`config.mk`:
```
export PLATFORM = asap7
export DESIGN_NAME = dot_sequencer_flat
export DESIGN_NICKNAME = d
export VERILOG_FILES = /design/src/rtl/dot_seq_if.sv /design/src/rtl/dot_sequencer.sv /design/src/flat_wrapper.sv
export SDC_FILE = /design/constraint.sdc
export NUM_CORES = 1
export LEC_CHECK = 0
export ABC_AREA = 1
export BUFFER_PORTS_ARGS = -buffer_cell BUFx3_ASAP7_75t_R
export CELL_PAD_IN_SITES_DETAIL_PLACEMENT = 1
export CELL_PAD_IN_SITES_GLOBAL_PLACEMENT = 1
export CORE_UTILIZATION = 38
export CORNER = TC
export DETAILED_ROUTE_END_ITERATION = 12
export PLACE_DENSITY = 0.81
export SYNTH_ARGS = -nofsm -noshare
export SYNTH_HDL_FRONTEND = slang
export SYNTH_SLANG_ARGS = --single-unit
```
`constraint.sdc`:
```
# times in ps, capacitances in fF
create_clock -name clk -period 284 [get_ports clk]
set_input_delay 28.4 -clock clk [delete_from_list [all_inputs] [get_ports clk]]
set_output_delay 28.4 -clock clk [all_outputs]
set_load 5 [all_outputs]
```
`src/rtl/dot_seq_if.sv`:
```
// Operand, processor-lane and result signals between a dot_sequencer and its neighbours.
// master = the sequencer, slave = the distributor/processor/consumer side.
interface dot_seq_if #(
  parameter int DW = 16,
  parameter int LW = 4
);
  logic          start;
  logic [LW-1:0] len;
  logic          busy;

  logic          op_valid;
  logic          op_ready;
  logic [DW-1:0] op_a;
  logic [DW-1:0] op_b;

  logic [DW-1:0] proc_A;
  logic [DW-1:0] proc_B;
  logic          proc_enable;
  logic          proc_retro;
  logic [DW-1:0] proc_prev;
  logic [DW-1:0] proc_out;
  logic          proc_done;

  logic          res_valid;
  logic          res_ready;
  logic [DW-1:0] res_data;

  modport master (
    input  start, len, op_valid, op_a, op_b, proc_out, proc_done, res_ready,
    output busy, op_ready, proc_A, proc_B, proc_enable, proc_retro, proc_prev,
           res_valid, res_data
  );

  modport slave (
    output start, len, op_valid, op_a, op_b, proc_out, proc_done, res_ready,
    input  busy, op_ready, proc_A, proc_B, proc_enable, proc_retro, proc_prev,
           res_valid, res_data
  );
endinterface

```
`src/rtl/dot_sequencer.sv`:
```
// Feeds one multiply/accumulate lane with a row of operand pairs and returns the dot product.
// Optional DOT_SEQ_LEN_CHECK_EN: reject len==0 / len>MAX_LEN with a len_err pulse instead of clamping.
module dot_sequencer #(
  parameter int DW      = 16,
  parameter int MAX_LEN = 8
) (
  input  logic clk,
  input  logic rst,
  dot_seq_if.master bus
`ifdef DOT_SEQ_LEN_CHECK_EN
  ,
  output logic len_err
`endif
);

  localparam int            LW    = $clog2(MAX_LEN + 1);
  localparam logic [LW-1:0] MAX_L = LW'(MAX_LEN);
  localparam logic [LW-1:0] ONE   = LW'(1);

  typedef enum logic [1:0] {IDLE, FEED, DRAIN, RESULT} state_t;

  state_t        state, state_nxt;
  logic [LW-1:0] len_q, issued, retired;
  logic [DW-1:0] acc;
  logic [LW-1:0] eff_len;
  logic          len_ok;
  logic          hs, last_issue, last_done;

`ifdef DOT_SEQ_LEN_CHECK_EN
  always_comb begin
    len_ok  = (bus.len != '0) && (bus.len <= MAX_L);
    eff_len = bus.len;
  end
`else
  // Out-of-range lengths run a full-width row rather than being refused.
  always_comb begin
    len_ok  = 1'b1;
    eff_len = ((bus.len == '0) || (bus.len > MAX_L)) ? MAX_L : bus.len;
  end
`endif

  assign hs         = bus.op_valid & bus.op_ready;
  assign last_issue = hs && (issued == len_q - ONE);
  assign last_done  = bus.proc_done && (retired == len_q - ONE);

  // The lane zeroes its out when idle, so the running sum lives in acc; the
  // bypass hands the fresh partial sum straight to a back-to-back issue.
  assign bus.proc_prev = bus.proc_done ? bus.proc_out : acc;

  // NOTE: state-holding processes use non-blocking assignments only, so every
  // flop samples the pre-edge value of every other flop.
  always_ff @(posedge clk or negedge rst) begin
    if (!rst) state <= IDLE;
    else      state <= state_nxt;
  end

  always_comb begin
    state_nxt = state;
    unique case (state)
      IDLE:    if (bus.start && len_ok) state_nxt = FEED;
      FEED:    if (last_issue)          state_nxt = DRAIN;
      DRAIN:   if (last_done)           state_nxt = RESULT;
      RESULT:  if (bus.res_ready)       state_nxt = IDLE;
      default:                          state_nxt = IDLE;
    endcase
  end

  // NOTE: every combinational output gets a default first, so no path through
  // the block leaves it unassigned and infers a latch.
  always_comb begin
    bus.busy      = 1'b0;
    bus.op_ready  = 1'b0;
    bus.res_valid = 1'b0;
    unique case (state)
      IDLE:    ;
      FEED:    begin bus.busy = 1'b1; bus.op_ready = (issued < len_q); end
      DRAIN:   bus.busy = 1'b1;
      RESULT:  begin bus.busy = 1'b1; bus.res_valid = 1'b1; end
      default: ;
    endcase
  end

  always_ff @(posedge clk or negedge rst) begin
    if (!rst) begin
      len_q           <= '0;
      issued          <= '0;
      retired         <= '0;
      acc             <= '0;
      bus.proc_A      <= '0;
      bus.proc_B      <= '0;
      bus.proc_enable <= 1'b0;
      bus.proc_retro  <= 1'b0;
      bus.res_data    <= '0;
    end else begin
      bus.proc_enable <= 1'b0;
      unique case (state)
        IDLE: begin
          if (bus.start && len_ok) begin
            len_q   <= eff_len;
            issued  <= '0;
            retired <= '0;
            acc     <= '0;
          end
        end
        FEED: begin
          if (hs) begin
            bus.proc_A      <= bus.op_a;
            bus.proc_B      <= bus.op_b;
            bus.proc_enable <= 1'b1;
            bus.proc_retro  <= (issued != '0);
            issued          <= issued + ONE;
          end
        end
        default: ;
      endcase

      if (bus.proc_done && (state != IDLE)) begin
        acc     <= bus.proc_out;
        retired <= retired + ONE;
      end

      if ((state == DRAIN) && last_done) bus.res_data <= bus.proc_out;
    end
  end

`ifdef DOT_SEQ_LEN_CHECK_EN
  always_ff @(posedge clk or negedge rst) begin
    if (!rst) len_err <= 1'b0;
    else      len_err <= (state == IDLE) && bus.start && !len_ok;
  end
`endif

endmodule

```
`src/flat_wrapper.sv`:
```
// flat-port wrapper written by rule: the top's interface ports become plain ports
module dot_sequencer_flat 
#(
  parameter int DW      = 16,
  parameter int MAX_LEN = 8
)
  (clk, rst, bus_start, bus_len, bus_op_valid, bus_op_a, bus_op_b, bus_proc_out, bus_proc_done, bus_res_ready, bus_busy, bus_op_ready, bus_proc_A, bus_proc_B, bus_proc_enable, bus_proc_retro, bus_proc_prev, bus_res_valid, bus_res_data);
  dot_seq_if #(.DW(DW), .LW(($clog2(MAX_LEN + 1)))) bus_i ();
  input  logic clk;
  input  logic rst;
  input wire logic [$bits(bus_i.start)-1:0] bus_start;
  input wire logic [$bits(bus_i.len)-1:0] bus_len;
  input wire logic [$bits(bus_i.op_valid)-1:0] bus_op_valid;
  input wire logic [$bits(bus_i.op_a)-1:0] bus_op_a;
  input wire logic [$bits(bus_i.op_b)-1:0] bus_op_b;
  input wire logic [$bits(bus_i.proc_out)-1:0] bus_proc_out;
  input wire logic [$bits(bus_i.proc_done)-1:0] bus_proc_done;
  input wire logic [$bits(bus_i.res_ready)-1:0] bus_res_ready;
  output wire logic [$bits(bus_i.busy)-1:0] bus_busy;
  output wire logic [$bits(bus_i.op_ready)-1:0] bus_op_ready;
  output wire logic [$bits(bus_i.proc_A)-1:0] bus_proc_A;
  output wire logic [$bits(bus_i.proc_B)-1:0] bus_proc_B;
  output wire logic [$bits(bus_i.proc_enable)-1:0] bus_proc_enable;
  output wire logic [$bits(bus_i.proc_retro)-1:0] bus_proc_retro;
  output wire logic [$bits(bus_i.proc_prev)-1:0] bus_proc_prev;
  output wire logic [$bits(bus_i.res_valid)-1:0] bus_res_valid;
  output wire logic [$bits(bus_i.res_data)-1:0] bus_res_data;
  assign bus_i.start = bus_start;
  assign bus_i.len = bus_len;
  assign bus_i.op_valid = bus_op_valid;
  assign bus_i.op_a = bus_op_a;
  assign bus_i.op_b = bus_op_b;
  assign bus_i.proc_out = bus_proc_out;
  assign bus_i.proc_done = bus_proc_done;
  assign bus_i.res_ready = bus_res_ready;
  assign bus_busy = bus_i.busy;
  assign bus_op_ready = bus_i.op_ready;
  assign bus_proc_A = bus_i.proc_A;
  assign bus_proc_B = bus_i.proc_B;
  assign bus_proc_enable = bus_i.proc_enable;
  assign bus_proc_retro = bus_i.proc_retro;
  assign bus_proc_prev = bus_i.proc_prev;
  assign bus_res_valid = bus_i.res_valid;
  assign bus_res_data = bus_i.res_data;
  dot_sequencer #(.DW(DW), .MAX_LEN(MAX_LEN)) u_core (.clk(clk), .rst(rst), .bus(bus_i));
endmodule
```
# == After elaboration in Yosys (flattened, before gate mapping) ==
# Index checks and enable logic that the tools add are counted.
# classes
n_lt_le_gt_ge,2
mux,20
eq_ne,10
addsub,3
n_div,0
mul,0
n_shift,0
n_reduce_logical,18
n_bitwise,1
# op_table
cell,n
$mux W16,4
$mux W4,5
$add A4 B1 Y4 const B,2
$eq A4 B4 Y1,2
$mux W2,4
$pmux W2 S4,1
$pmux W4 S2,1
$reduce_bool A2 Y1,4
$ne A2 B1 Y1 const B,3
$reduce_and A2 Y1,3
$mux W1,5
$eq A2 B2 Y1 const B,2
$gt A4 B4 Y1 const B,1
$logic_and A1 B1 Y1,4
$logic_not A4 Y1,1
$lt A4 B4 Y1,1
$ne A2 B2 Y1 const B,2
$reduce_and A4 Y1,1
$reduce_bool A4 Y1,1
$sub A4 B1 Y4 const B,1
$reduce_and A3 Y1,1
$reduce_or A3 Y1,1
$eq A2 B1 Y1 const B,1
$logic_not A2 Y1,1
2 further kinds,2
# totals
latch_bits,0
word_cells,64
rom_bits,0
register_bits,80
mem_bits_rw,0
mem_count,0
output_inout_bits,69

# == Depth between registers and ports, before layout ==
# Gate-level depths: netlist of run 1.
# logic_depth
depth_word,6
ltp_mapped,10
depth_no_buf,9

# == Worst setup path before layout of run 1 ==
# Ideal clock, no wire load.
# synth_timing
path_kind,reg-to-reg
start,reg u_core.len_q[0]
end,reg u_core.bus.res_data[10] (netlist name)
path_stages_with_launch,10
arrival_time_ps,263.7
slack_ps,1.6
period_less_slack_ps,282.4
required_ps,265.2
setup_time_ps,18.8
path_cell_list,DFFASRHQNx1 BUFx12f NAND2x2 NOR2x2 XOR2x1 NOR3x2 NAND2x2 BUFx6f NAND2x1 OA21x2
# synth_via
elab_chain_cells,4
# synth_lines
element,line_no,source
"start, declared",dot_sequencer.sv:23,"logic [LW-1:0] len_q, issued, retired;"
"start signal, assigned",dot_sequencer.sv:99,len_q <= eff_len;
$sub A4 B1 Y4,dot_sequencer.sv:44,assign last_done = bus.proc_done && (retired == len_q - ONE);
$eq A4 B4 Y1,dot_sequencer.sv:44,
$logic_and A1 B1 Y1,dot_sequencer.sv:44,
$logic_and A1 B1 Y1,dot_sequencer.sv:122,if ((state == DRAIN) && last_done) bus.res_data <= bus.proc_out;
# Every way passes these cells.
# A chain may end at the register's enable or synchronous reset.

# == Worst setup path in the final report of run 1 ==
# layout_timing
start,reg u_core.len_q[3]
end,out bus_op_ready
# layout_via
elab_chain_cells,2
# layout_lines
element,line_no,source
$lt A4 B4 Y1,dot_sequencer.sv:76,FEED: begin bus.busy = 1'b1; bus.op_ready = (issued < len_q); end
$mux W1,dot_sequencer.sv:74,unique case (state)
"end, declared",flat_wrapper.sv:20,output wire logic [$bits(bus_i.op_ready)-1:0] bus_op_ready;
# Every way passes these cells.

==> impl_metrics.csv, run 1 <==
group,metric,value,unit
outcome,status,"finished with violations",
outcome,violations,"setup timing",
pwr,p_total,2.35,mW
cts,cts_sinks,80,
worst_setup_path,critPathArrivalTime,273,ps
worst_setup_path,rrSetupSlack,-14,ps
pwr,power_per_cell_area,25400,mW/mm2
worst_setup_path,r2r_start,"u_core.len_q[2]",
route,vias,5174,
sta,final-hold-violation-count,0,
route,routedWlPerCell,1.80,um
cells_and_area,n_fill_cell,1221,
worst_setup_path,ff2ff_path_depth,8,
worst_setup_path,worstReg2RegEnd,"u_core.bus.proc_B[7]",
pwr,p_leak,73.0,nW
sta,drv_slew,0,
pwr,peakVddDrop,5.35,mV
placement,port_buffers,126,
worst_setup_path,cp-start-kind,"flip-flop",
cells_and_area,final_cell_mix,"169 x BUFx3, 106 x BUFx2, 87 x INVx1",
yosys,synthSimpleGateAreaFrac,18.9,%
cells_and_area,final_util,58.6,%
job,maxCapViolCount,0,
yosys,synth_area,61.8,um2
cts,root_buffer,"BUFx4",
yosys,synth_xor_xnor_area_share,2.64,%
global_route,grt_start_max_net_pins,31,
sta,worst_pin_slew,105,ps
cts,cts_buffer_depth,2,
placement,pre_cts_ws,-7.49,ps
yosys,yosys_warnings,1,
die,io_pins,127,
yosys,ys_ff_latch,80,
cells_and_area,layout_commonest_cell,"BUFx3",
sta,setup_ws,-17.2,ps
cells_and_area,layout-drive-gt1-share,48.0,%
worst_setup_path,critical_path_class,"reg -> out",
cts,htree_levels,3,
sta,fin_skew,4.36,ps
die,die_w,14.8,um
sta,timing.final.crit_share,106,%
pwr,clkPwrFrac,9.1,%
worst_setup_path,critPathMaxFanout,3,
worst_setup_path,required,256,ps
min_path,hp-class,"in -> async",
cts,insertion_delay,64,ps
die,rows,46,
cells_and_area,syn_to_final_growth,49.6,%
sta,min_period,301,ps
route,routed_via_density,5.74,
cts,cts_tree,"done",
pwr,p_int,1.37,mW
route,drt-initial-drc-count,63,
route,firstDrtPassIters,4,
die,die_y,14.8,um
cts,path_clk_slew,25,ps
yosys,syn_inst,445,
global_route,grt_overflow,0,
die,core,158,um2
global_route,grt_usage,9.08,%
pwr,sw_frac_of_total,41.7,%
global_route,grt_pass1_vias,5184,
placement,place_congestion,0.579,
yosys,synthAdderAreaFrac,0,%
pwr,switching_power,0.980,mW
placement,place_hpwl,1.09,mm
cells_and_area,diodes,0,
yosys,synth_compound_area_share,19.1,%
cts,cts_buffers,9,
global_route,grt_pass1_wl,2.50,mm
yosys,syn_avg_cell_area,0.139,um2
yosys,ys_types,30,
cells_and_area,final_nets,862,
die,die_area,218,um2
sta,max_freq,3320,MHz
sta,rsz0062_at_grt,"yes",
worst_setup_path,end_kind,"output pin",
route,drc,0,
sta,final-setup-viol-count,54,
pwr,power.share.sequential,27.6,%
pwr,pwr-share-comb,63.3,%
route,routed_wirelength,1.62,mm
route,drtAntennaViolNets,0,
yosys,yosysSeqAreaShare,49.1,%
die,start_util,39.2,%
sta,slew_headroom,67.1,%
yosys,synth_comb_area_leader,"compound AO/OA/AOI/OAI gates",
-- how the worst max path moves through the flow --
stage | startpoint | end | cells past startpoint
floorplan | u_core.len_q[0] | u_core.bus.res_data[10] | 9
global placement | u_core.issued[3] | u_core.issued[1] | 7
detailed placement | u_core.issued[3] | u_core.issued[1] | 7
CTS | u_core.len_q[2] | bus_op_ready | 7
global route | u_core.len_q[3] | bus_op_ready | 7
finish | u_core.len_q[3] | bus_op_ready | 7
-- logic make-up (layout without fill, tap and decap cells) --
group	count (synthesis)	in the layout
and+or+nand+nor	125	125
AOI/OAI and AO/OA	117	117
buffers and inverters	112	397
DFF	80	80
xor gates and xnor gates	10	10
other	1	80
-- worst max-delay path, stage by stage, from the launching register on --
cell and delay, ps:
DFFASRHQNx1 75, XOR2x2 45, NOR2x1 13, NAND2x1 14
BUFx3 20, NAND2x1 9, INVx1 9, BUFx3 23
-- per-stage QoR --
stage | cells | setup TNS, ps | instance area (um2) | hold WS, ps
finish | 901 | -525 | 92.4 | 4.41
global route | 901 | -1164 | 92.4 | -0.226
CTS | 867 | -337 | 89.0 | 0.0905
detailed placement | 754 | -23.2 | 80.0 | 51.9
global placement | 754 | 0 | 80.0 | 51.5
floorplan | 524 | 0 | 65.2 | 7.24
-- cells in the mapped netlist (all sizes together) --
master	instances	area [um2]
INV	91	4.05
DFFASRHQN	80	30.3
AO21	57	4.99
NAND2	41	3.82
AND2	40	3.50
NOR2	33	2.95
BUF	21	2.29
OA21	20	2.04
AO32	17	1.98
AOI21	11	1.28
OAI21	10	1.17
XOR2	7	1.14
AND3	5	0.437
NAND3	3	0.481
XNOR2	3	0.496
OR3	2	0.175
AOI211	1	0.175
NOR3	1	0.292
OAI22	1	0.146
TIEHI	1	0.0437
-- registers in the layout, indices dropped and copies added (netlist names) --
register and cells:
u_core.bus.proc_enable 1, u_core.retired 4, u_core.bus.proc_B 16, u_core.issued 4, u_core.bus.proc_A 16, u_core.len_q 4, u_core.bus.res_data 16, u_core.acc 16
u_core.bus.proc_retro 1, u_core.state 2
-- power by group through the flow --
stage	clock (mW)	combinational, mW	sequential [mW]
after floorplan	0	1.00	0.656
after global placement	0	1.34	0.654
after detailed placement	0	1.36	0.658
after CTS	0.217	1.42	0.645
after global routing	0.228	1.56	0.656
final	0.214	1.49	0.648
-- metal layers --
metal,GRT usage [%],wire [um],share of wire [%],vias up
M1,-,-,-,2022
M2,18.7,569,35,2822
M3,19.1,841,52,251
M4,2.58,130,8.0,79
M5,3.88,81,5.0,0
M6,0,0,0,0
M7,0,0,0,-
-- area by class of cell --
class,count,area (um2),area share (%)
sequential,80,30.3,32.8
multi-input combinational,252,25.3,27.4
clock inverter,2,0.146,0.158
tie,80,3.50,3.79
inverter,91,4.07,4.40
tap,92,2.68,2.90
clock buffer,14,1.59,1.72
timing repair buffer,290,24.8,26.8
-- timing repair --
action / 4_1_cts / 5_1_grt
endpoints found under the setup margin: 41 / 56
hold buffers: 89 / 15
hold endpoints to repair: 108 / 21
cloned: 0 / 3
pin swaps: 6 / 13
setup buffers: 8 / 16
resized for setup: 3 / 19
No activity file was read; power rests on OpenSTA's default activity.
==> inputs of run 2 (changes only) <==
- ABC_AREA: 1 -> 0
==> run 2 against run 1 <==
Against the previous run: the run still ends with setup timing unresolved; global-route usage rose by 0.42 points; core utilization down 3.1 points; critical path depth shrank 2; clock skew hardly changed; synthesized cell count shrank 2.5%; sequential share of layout area is 2.0 points higher; non-clock buffer count down 55; total power fell by 27%; critical path type unchanged; critical endpoint unchanged; largest cell class unchanged.
==> impl_metrics.csv, run 2 <==
group,metric,value,unit
worst_setup_path,slowest_delay,67,ps
sta,max_freq,3240,MHz
route,m2_length,581,um
yosys,ys_ff_latch,80,
die,io_pins,127,
sta,worst_pin_slew,119,ps
worst_setup_path,cp_slowest_cell,"DFFASRHQNx1",
yosys,synth_area,61.3,um2
yosys,synth_comb_area_leader,"compound AO/OA/AOI/OAI gates",
cts,root_buffer,"BUFx4",
worst_setup_path,crit_chain,"XOR2x2 -> OR2x2 -> AOI221x1 -> AOI211x1 -> BUFx3",
yosys,syn_inst,434,
min_path,hp-start,"bus_start",
global_route,grt_start_max_net_pins,35,
yosys,netlist.top_cell.by_area,"DFFASRHQNx1",
cells_and_area,n_fill_cell,1137,
cts,cts_buffer_depth,2,
yosys,synthAdderAreaFrac,0,%
placement,port_buffers,126,
outcome,status,"finished with violations",
sta,final-hold-violation-count,0,
placement,place_hpwl,1.16,mm
die,die_area,216,um2
cells_and_area,layout-drive-gt1-share,43.5,%
cts,path_clk_slew,24,ps
yosys,synthFlopType,"DFFASRHQNx1",
route,routed_wirelength,1.74,mm
sta,drv_slew,0,
worst_setup_path,rrSetupSlack,-14,ps
pwr,p_leak,70.8,nW
worst_setup_path,critical_path_class,"reg -> out",
die,core,157,um2
sta,rsz0062_at_grt,"yes",
die,die_y,14.7,um
die,rows,46,
yosys,synthTopCellsByCount,"86 x INVx1, 80 x DFFASRHQNx1, 44 x AND3x1",
worst_setup_path,required,256,ps
yosys,ys_types,33,
sta,min_period,309,ps
yosys,yosysTopAreaCellShare,49.5,%
cts,cts_buffers,9,
worst_setup_path,ff2ff_path_depth,8,
sta,setup_ws,-24.8,ps
pwr,power_per_cell_area,19600,mW/mm2
die,start_util,39.0,%
cells_and_area,fin_cells,825,
yosys,yosysSeqAreaShare,49.5,%
global_route,grt_pass1_wl,2.59,mm
min_path,hp-class,"in -> reg",
yosys,syn_avg_cell_area,0.141,um2
route,drc,0,
cts,cts_sinks,80,
route,vias,5338,
yosys,synth_xor_xnor_area_share,2.43,%
cells_and_area,final_util,55.6,%
min_path,hold_depth,3,
sta,final-setup-viol-count,47,
route,drtAntennaViolNets,0,
yosys,async_flop_share,100,%
cts,htree_levels,3,
cts,insertion_delay,64,ps
cells_and_area,diodes,0,
die,die_w,14.7,um
route,wl_m3,902,um
placement,place_inst,727,
worst_setup_path,r2r_start,"u_core.len_q[2]",
placement,place_congestion,0.577,
worst_setup_path,critPathArrivalTime,280,ps
yosys,synthSimpleGateAreaFrac,17.8,%
pwr,peakVddDrop,5.01,mV
yosys,synthTopCellsByArea,"DFFASRHQNx1 50%, AND3x1 6.3%, AO21x2 6.2%",
cells_and_area,syn_to_final_growth,42.4,%
sta,slew_headroom,62.9,%
yosys,yosysMostFrequentCell,"INVx1",
cells_and_area,layout_commonest_cell,"BUFx3",
cells_and_area,final_nets,786,
yosys,yosys_warnings,1,
global_route,grt_usage,9.50,%
route,dr_wl_m4,141,um
job,maxCapViolCount,0,
outcome,violations,"setup timing",
route,firstDrtPassIters,4,
worst_setup_path,critPathMaxFanout,5,
cells_and_area,final_cell_mix,"158 x BUFx3, 84 x INVx1, 80 x DFFASRHQNx1, 80 x TIEHIx1, 58 x BUFx2",
worst_setup_path,cp-start-kind,"flip-flop",
route,routed_via_density,6.47,
worst_setup_path,end_kind,"output pin",
global_route,grt_pass1_vias,5256,
global_route,grt_overflow,0,
yosys,synth_compound_area_share,18.7,%
sta,timing.final.crit_share,109,%
route,routedWlPerCell,2.11,um
worst_setup_path,worstReg2RegEnd,"u_core.bus.res_data[10]",
route,drt-initial-drc-count,141,
min_path,hold_end,"u_core.state[0]",
cts,cts_tree,"done",
sta,fin_skew,4.33,ps
## run 2: changes by cell type after synthesis, sizes merged, moves of 17 or more
cell	before	now
AND2	40	7
AND4	0	21
NAND2	41	8
AO21	57	74
AND3	5	44
OA21	20	2
## run 2: worst max-delay path by stage
stage | from | to | slack (ps) | depth (start not counted)
global placement | u_core.len_q[2] | u_core.bus.res_data[4] | -0.5 | 7
global route | u_core.len_q[2] | bus_op_ready | -35 | 5
CTS | u_core.len_q[2] | bus_op_ready | -23 | 5
finish | u_core.len_q[2] | bus_op_ready | -25 | 5
floorplan | u_core.len_q[0] | u_core.bus.proc_B[10] | 4 | 7
detailed placement | u_core.len_q[3] | u_core.bus.proc_B[12] | -4 | 6
## run 2: what timing repair did
action / in CTS / in global routing
setup buffers: 10 / 6
setup endpoints to repair: 49 / 54
endpoints found under the hold margin: 88 / 0
gates resized for setup: 12 / 27
pin swaps: 23 / 32
hold buffers: 55 / 0
gates cloned: 4 / 7
## run 2: cell families after synthesis
family | count (synthesis)
xor gates and xnor gates | 9
DFF | 80
and+or+nand+nor | 117
other | 1
AOI/OAI and AO/OA | 109
buffers and inverters | 118
## run 2: layer usage
metal	global-route usage, %	share of wire [%]	vias to the layer above
M4	1.92	8.1	113
M1	-	-	1954
M7	0	0	-
M2	19.2	33	2900
M6	0	0	2
M3	20.7	52	367
M5	4.46	6.7	2
## run 2: cell type report
type	count	area, um2	share of cell area [%]
Multi-Input combinational cell	236	24.2	27.8
Clock buffer	14	1.52	1.74
Timing Repair Buffer	235	21.0	24.1
Sequential cell	80	30.3	34.8
Inverter	86	3.79	4.35
Tap cell	92	2.68	3.08
Tie cell	80	3.50	4.01
Clock inverter	2	0.146	0.167
## run 2: worst max-delay path: cells and delay by family, from the launching register on
family	cells	cell delay [ps]
AOI/OAI and AO/OA	2	55
xor gates and xnor gates	1	42
buffers and inverters	1	30
DFF	1	67
and+or+nand+nor	1	22
## run 2: per-stage QoR
stage / total power [mW] / hold WS (ps) / worst slack [ps] / TNS (ps) / cell area (um2)
3_3_place_gp: 1.37 / 41.6 / -0.461 / -2.36 / 78.0
6_report: 1.71 / 4.56 / -24.8 / -356 / 87.2
2_1_floorplan: 1.17 / 7.24 / 3.85 / 0 / 64.7
3_5_place_dp: 1.39 / 42.3 / -4.14 / -62.0 / 78.0
5_1_grt: 1.76 / 0.165 / -35.3 / -704 / 87.2
4_1_cts: 1.65 / 1.77 / -22.9 / -142 / 85.3
## run 2: report_power, final
part           internal (mW)  switching (mW)
combinational          0.468           0.525
sequential             0.455          0.0567
clock                 0.0965           0.112
total                   1.02           0.693
==> inputs of run 3 (changes only) <==
- CORE_UTILIZATION: 38 -> 46
- PLACE_DENSITY: 0.81 -> 0.91
- clock period: 284 -> 380 ps (I/O delays scaled with it)
==> run 3 against run 2 <==
Against the previous run: the run now ends clean; core utilization up 6.0 points; register-to-register slack improved by 52 ps; flip-flop and latch count unchanged; critical path depth is the same; worst setup slack improved by 54 ps; sequential power shrank 23%; hold slack got worse by 1.6 ps; critical path type unchanged.
==> impl_metrics.csv, run 3 (synthesis gave the netlist of run 2 again) <==
group,metric,value,unit
cells_and_area,layout-drive-gt1-share,37.6,%
sta,worst_pin_slew,258,ps
cts,ctsHoldBuffers,18,
die,die_w,13.5,um
min_path,hp-start,"bus_op_b[14]",
sta,max_freq,2850,MHz
cells_and_area,fin_area,80.3,um2
worst_setup_path,critical_path_class,"reg -> out",
sta,min_period,351,ps
cts,htree_levels,3,
die,rows,42,
cells_and_area,n_fill_cell,1023,
route,routed_via_density,6.71,
global_route,grt_pass1_wl,2.40,mm
placement,place_hpwl,1.11,mm
cts,cts_resized,0,
min_path,hp-class,"in -> reg",
sta,final-setup-viol-count,0,
cells_and_area,final_cell_mix,"132 x BUFx3, 86 x INVx1, 80 x DFFASRHQNx1, 80 x TIEHIx1, 44 x AND3x1",
sta,drv_slew,0,
route,m2_length,554,um
route,routed_wirelength,1.59,mm
pwr,peakVddDrop,3.56,mV
pwr,power_per_cell_area,14600,mW/mm2
sta,rsz0062_at_grt,"no",
pwr,p_leak,58.8,nW
sta,finalSetupTns,0,ps
cells_and_area,syn_to_final_growth,31.1,%
cts,path_clk_slew,27,ps
route,routedWlPerCell,2.11,um
global_route,grt_pass1_vias,4746,
die,start_util,47.0,%
worst_setup_path,ff2ff_path_depth,5,
route,drt-initial-drc-count,138,
route,vias,5063,
die,die_area,183,um2
worst_setup_path,cp-start-kind,"flip-flop",
route,drc,0,
sta,fin_skew,4.61,ps
worst_setup_path,critPathMaxFanout,8,
cts,cts_buffer_depth,2,
global_route,grt_start_max_net_pins,81,
cts,cts_sinks,80,
min_path,hold_end,"u_core.bus.proc_B[14]",
route,firstDrtPassIters,5,
placement,place_congestion,0.565,
job,maxCapViolCount,0,
worst_setup_path,worstReg2RegEnd,"u_core.bus.res_data[9]",
outcome,status,"finished clean",
cells_and_area,layout_commonest_cell,"BUFx3",
sta,final-hold-violation-count,0,
worst_setup_path,critPathArrivalTime,313,ps
worst_setup_path,rrSetupSlack,38,ps
cts,postCtsSetupBuffers,0,
worst_setup_path,required,342,ps
die,core,130,um2
route,wl_m3,821,um
worst_setup_path,r2r_start,"u_core.len_q[2]",
placement,port_buffers,126,
cells_and_area,diodes,0,
global_route,grt_overflow,0,
sta,slew_headroom,19.5,%
placement,place_area,75.6,um2
cts,cts_buffers,9,
sta,timing.final.crit_share,92.4,%
cts,cts_tree,"done",
route,dr_wl_m4,135,um
min_path,hold_depth,3,
cells_and_area,final_nets,723,
die,io_pins,127,
global_route,grt_usage,10.4,%
die,die_y,13.5,um
cts,root_buffer,"BUFx4",
worst_setup_path,end_kind,"output pin",
cts,insertion_delay,65,ps
route,drtAntennaViolNets,0,
[run 3: changes by cell type in the layout (fill, tap and decap cells not counted), moves of 2 or more]
cell,previous run,this run
BUFx6f,22,1
INVx2,2,0
BUFx2,58,40
INVx5,0,3
BUFx3,158,132
INVx1,84,86
[run 3: worst max path at each step]
stage / depth (start not counted) / from / end
2_1_floorplan: 7 / u_core.len_q[0] / u_core.bus.proc_B[10]
3_3_place_gp: 5 / u_core.len_q[2] / u_core.bus.res_data[6]
3_5_place_dp: 5 / u_core.len_q[2] / u_core.bus.res_data[6]
4_1_cts: 5 / u_core.len_q[2] / bus_op_ready
5_1_grt: 5 / u_core.len_q[2] / bus_op_ready
6_report: 5 / u_core.len_q[2] / bus_op_ready
[run 3: final cells by class]
type	instances	area, um2	area share (%)
Tie cell	80	3.50	4.36
Clock inverter	5	0.452	0.563
Tap cell	84	2.45	3.05
Multi-Input combinational cell	235	23.9	29.7
Inverter	86	3.76	4.68
Timing Repair Buffer	173	14.6	18.2
Sequential cell	80	30.3	37.8
Clock buffer	11	1.33	1.65
[run 3: critical path, stage by stage, from the launching register on]
cell and delay (ps):
DFFASRHQNx1 94, XOR2x2 47, OR2x2 22, AOI221x1 29
AOI211x1 25, BUFx3 29
[run 3: stage by stage]
| step | setup slack, ps | power (mW) | utilization, % | instances | hold WS (ps) |
|---|---|---|---|---|---|
| after global placement | 56.2 | 0.995 | 58.0 | 698 | 58.2 |
| after detailed placement | 48.5 | 1.01 | 58.0 | 698 | 58.8 |
| final | 28.7 | 1.17 | 61.6 | 754 | 2.97 |
| after floorplan | 99.9 | 0.876 | - | 513 | 16.8 |
| after global routing | 16.3 | 1.21 | 61.6 | 754 | -0.919 |
| after CTS | 26.3 | 1.17 | 60.3 | 732 | 0.0674 |
[run 3: power breakdown]
part           total (mW)  switching [mW]  internal, mW
Combinational       0.616           0.348         0.268
Clock               0.164          0.0921        0.0717
Sequential          0.395          0.0555         0.340
[run 3: routing by layer]
layer / part of all wire [%] / GRT usage (%) / vias up
M7: 0 / 0 / -
M3: 52 / 21.9 / 348
M2: 35 / 22.5 / 2791
M1: - / - / 1826
M4: 8.5 / 2.58 / 98
M6: 0 / 0 / 0
M5: 4.9 / 4.04 / 0
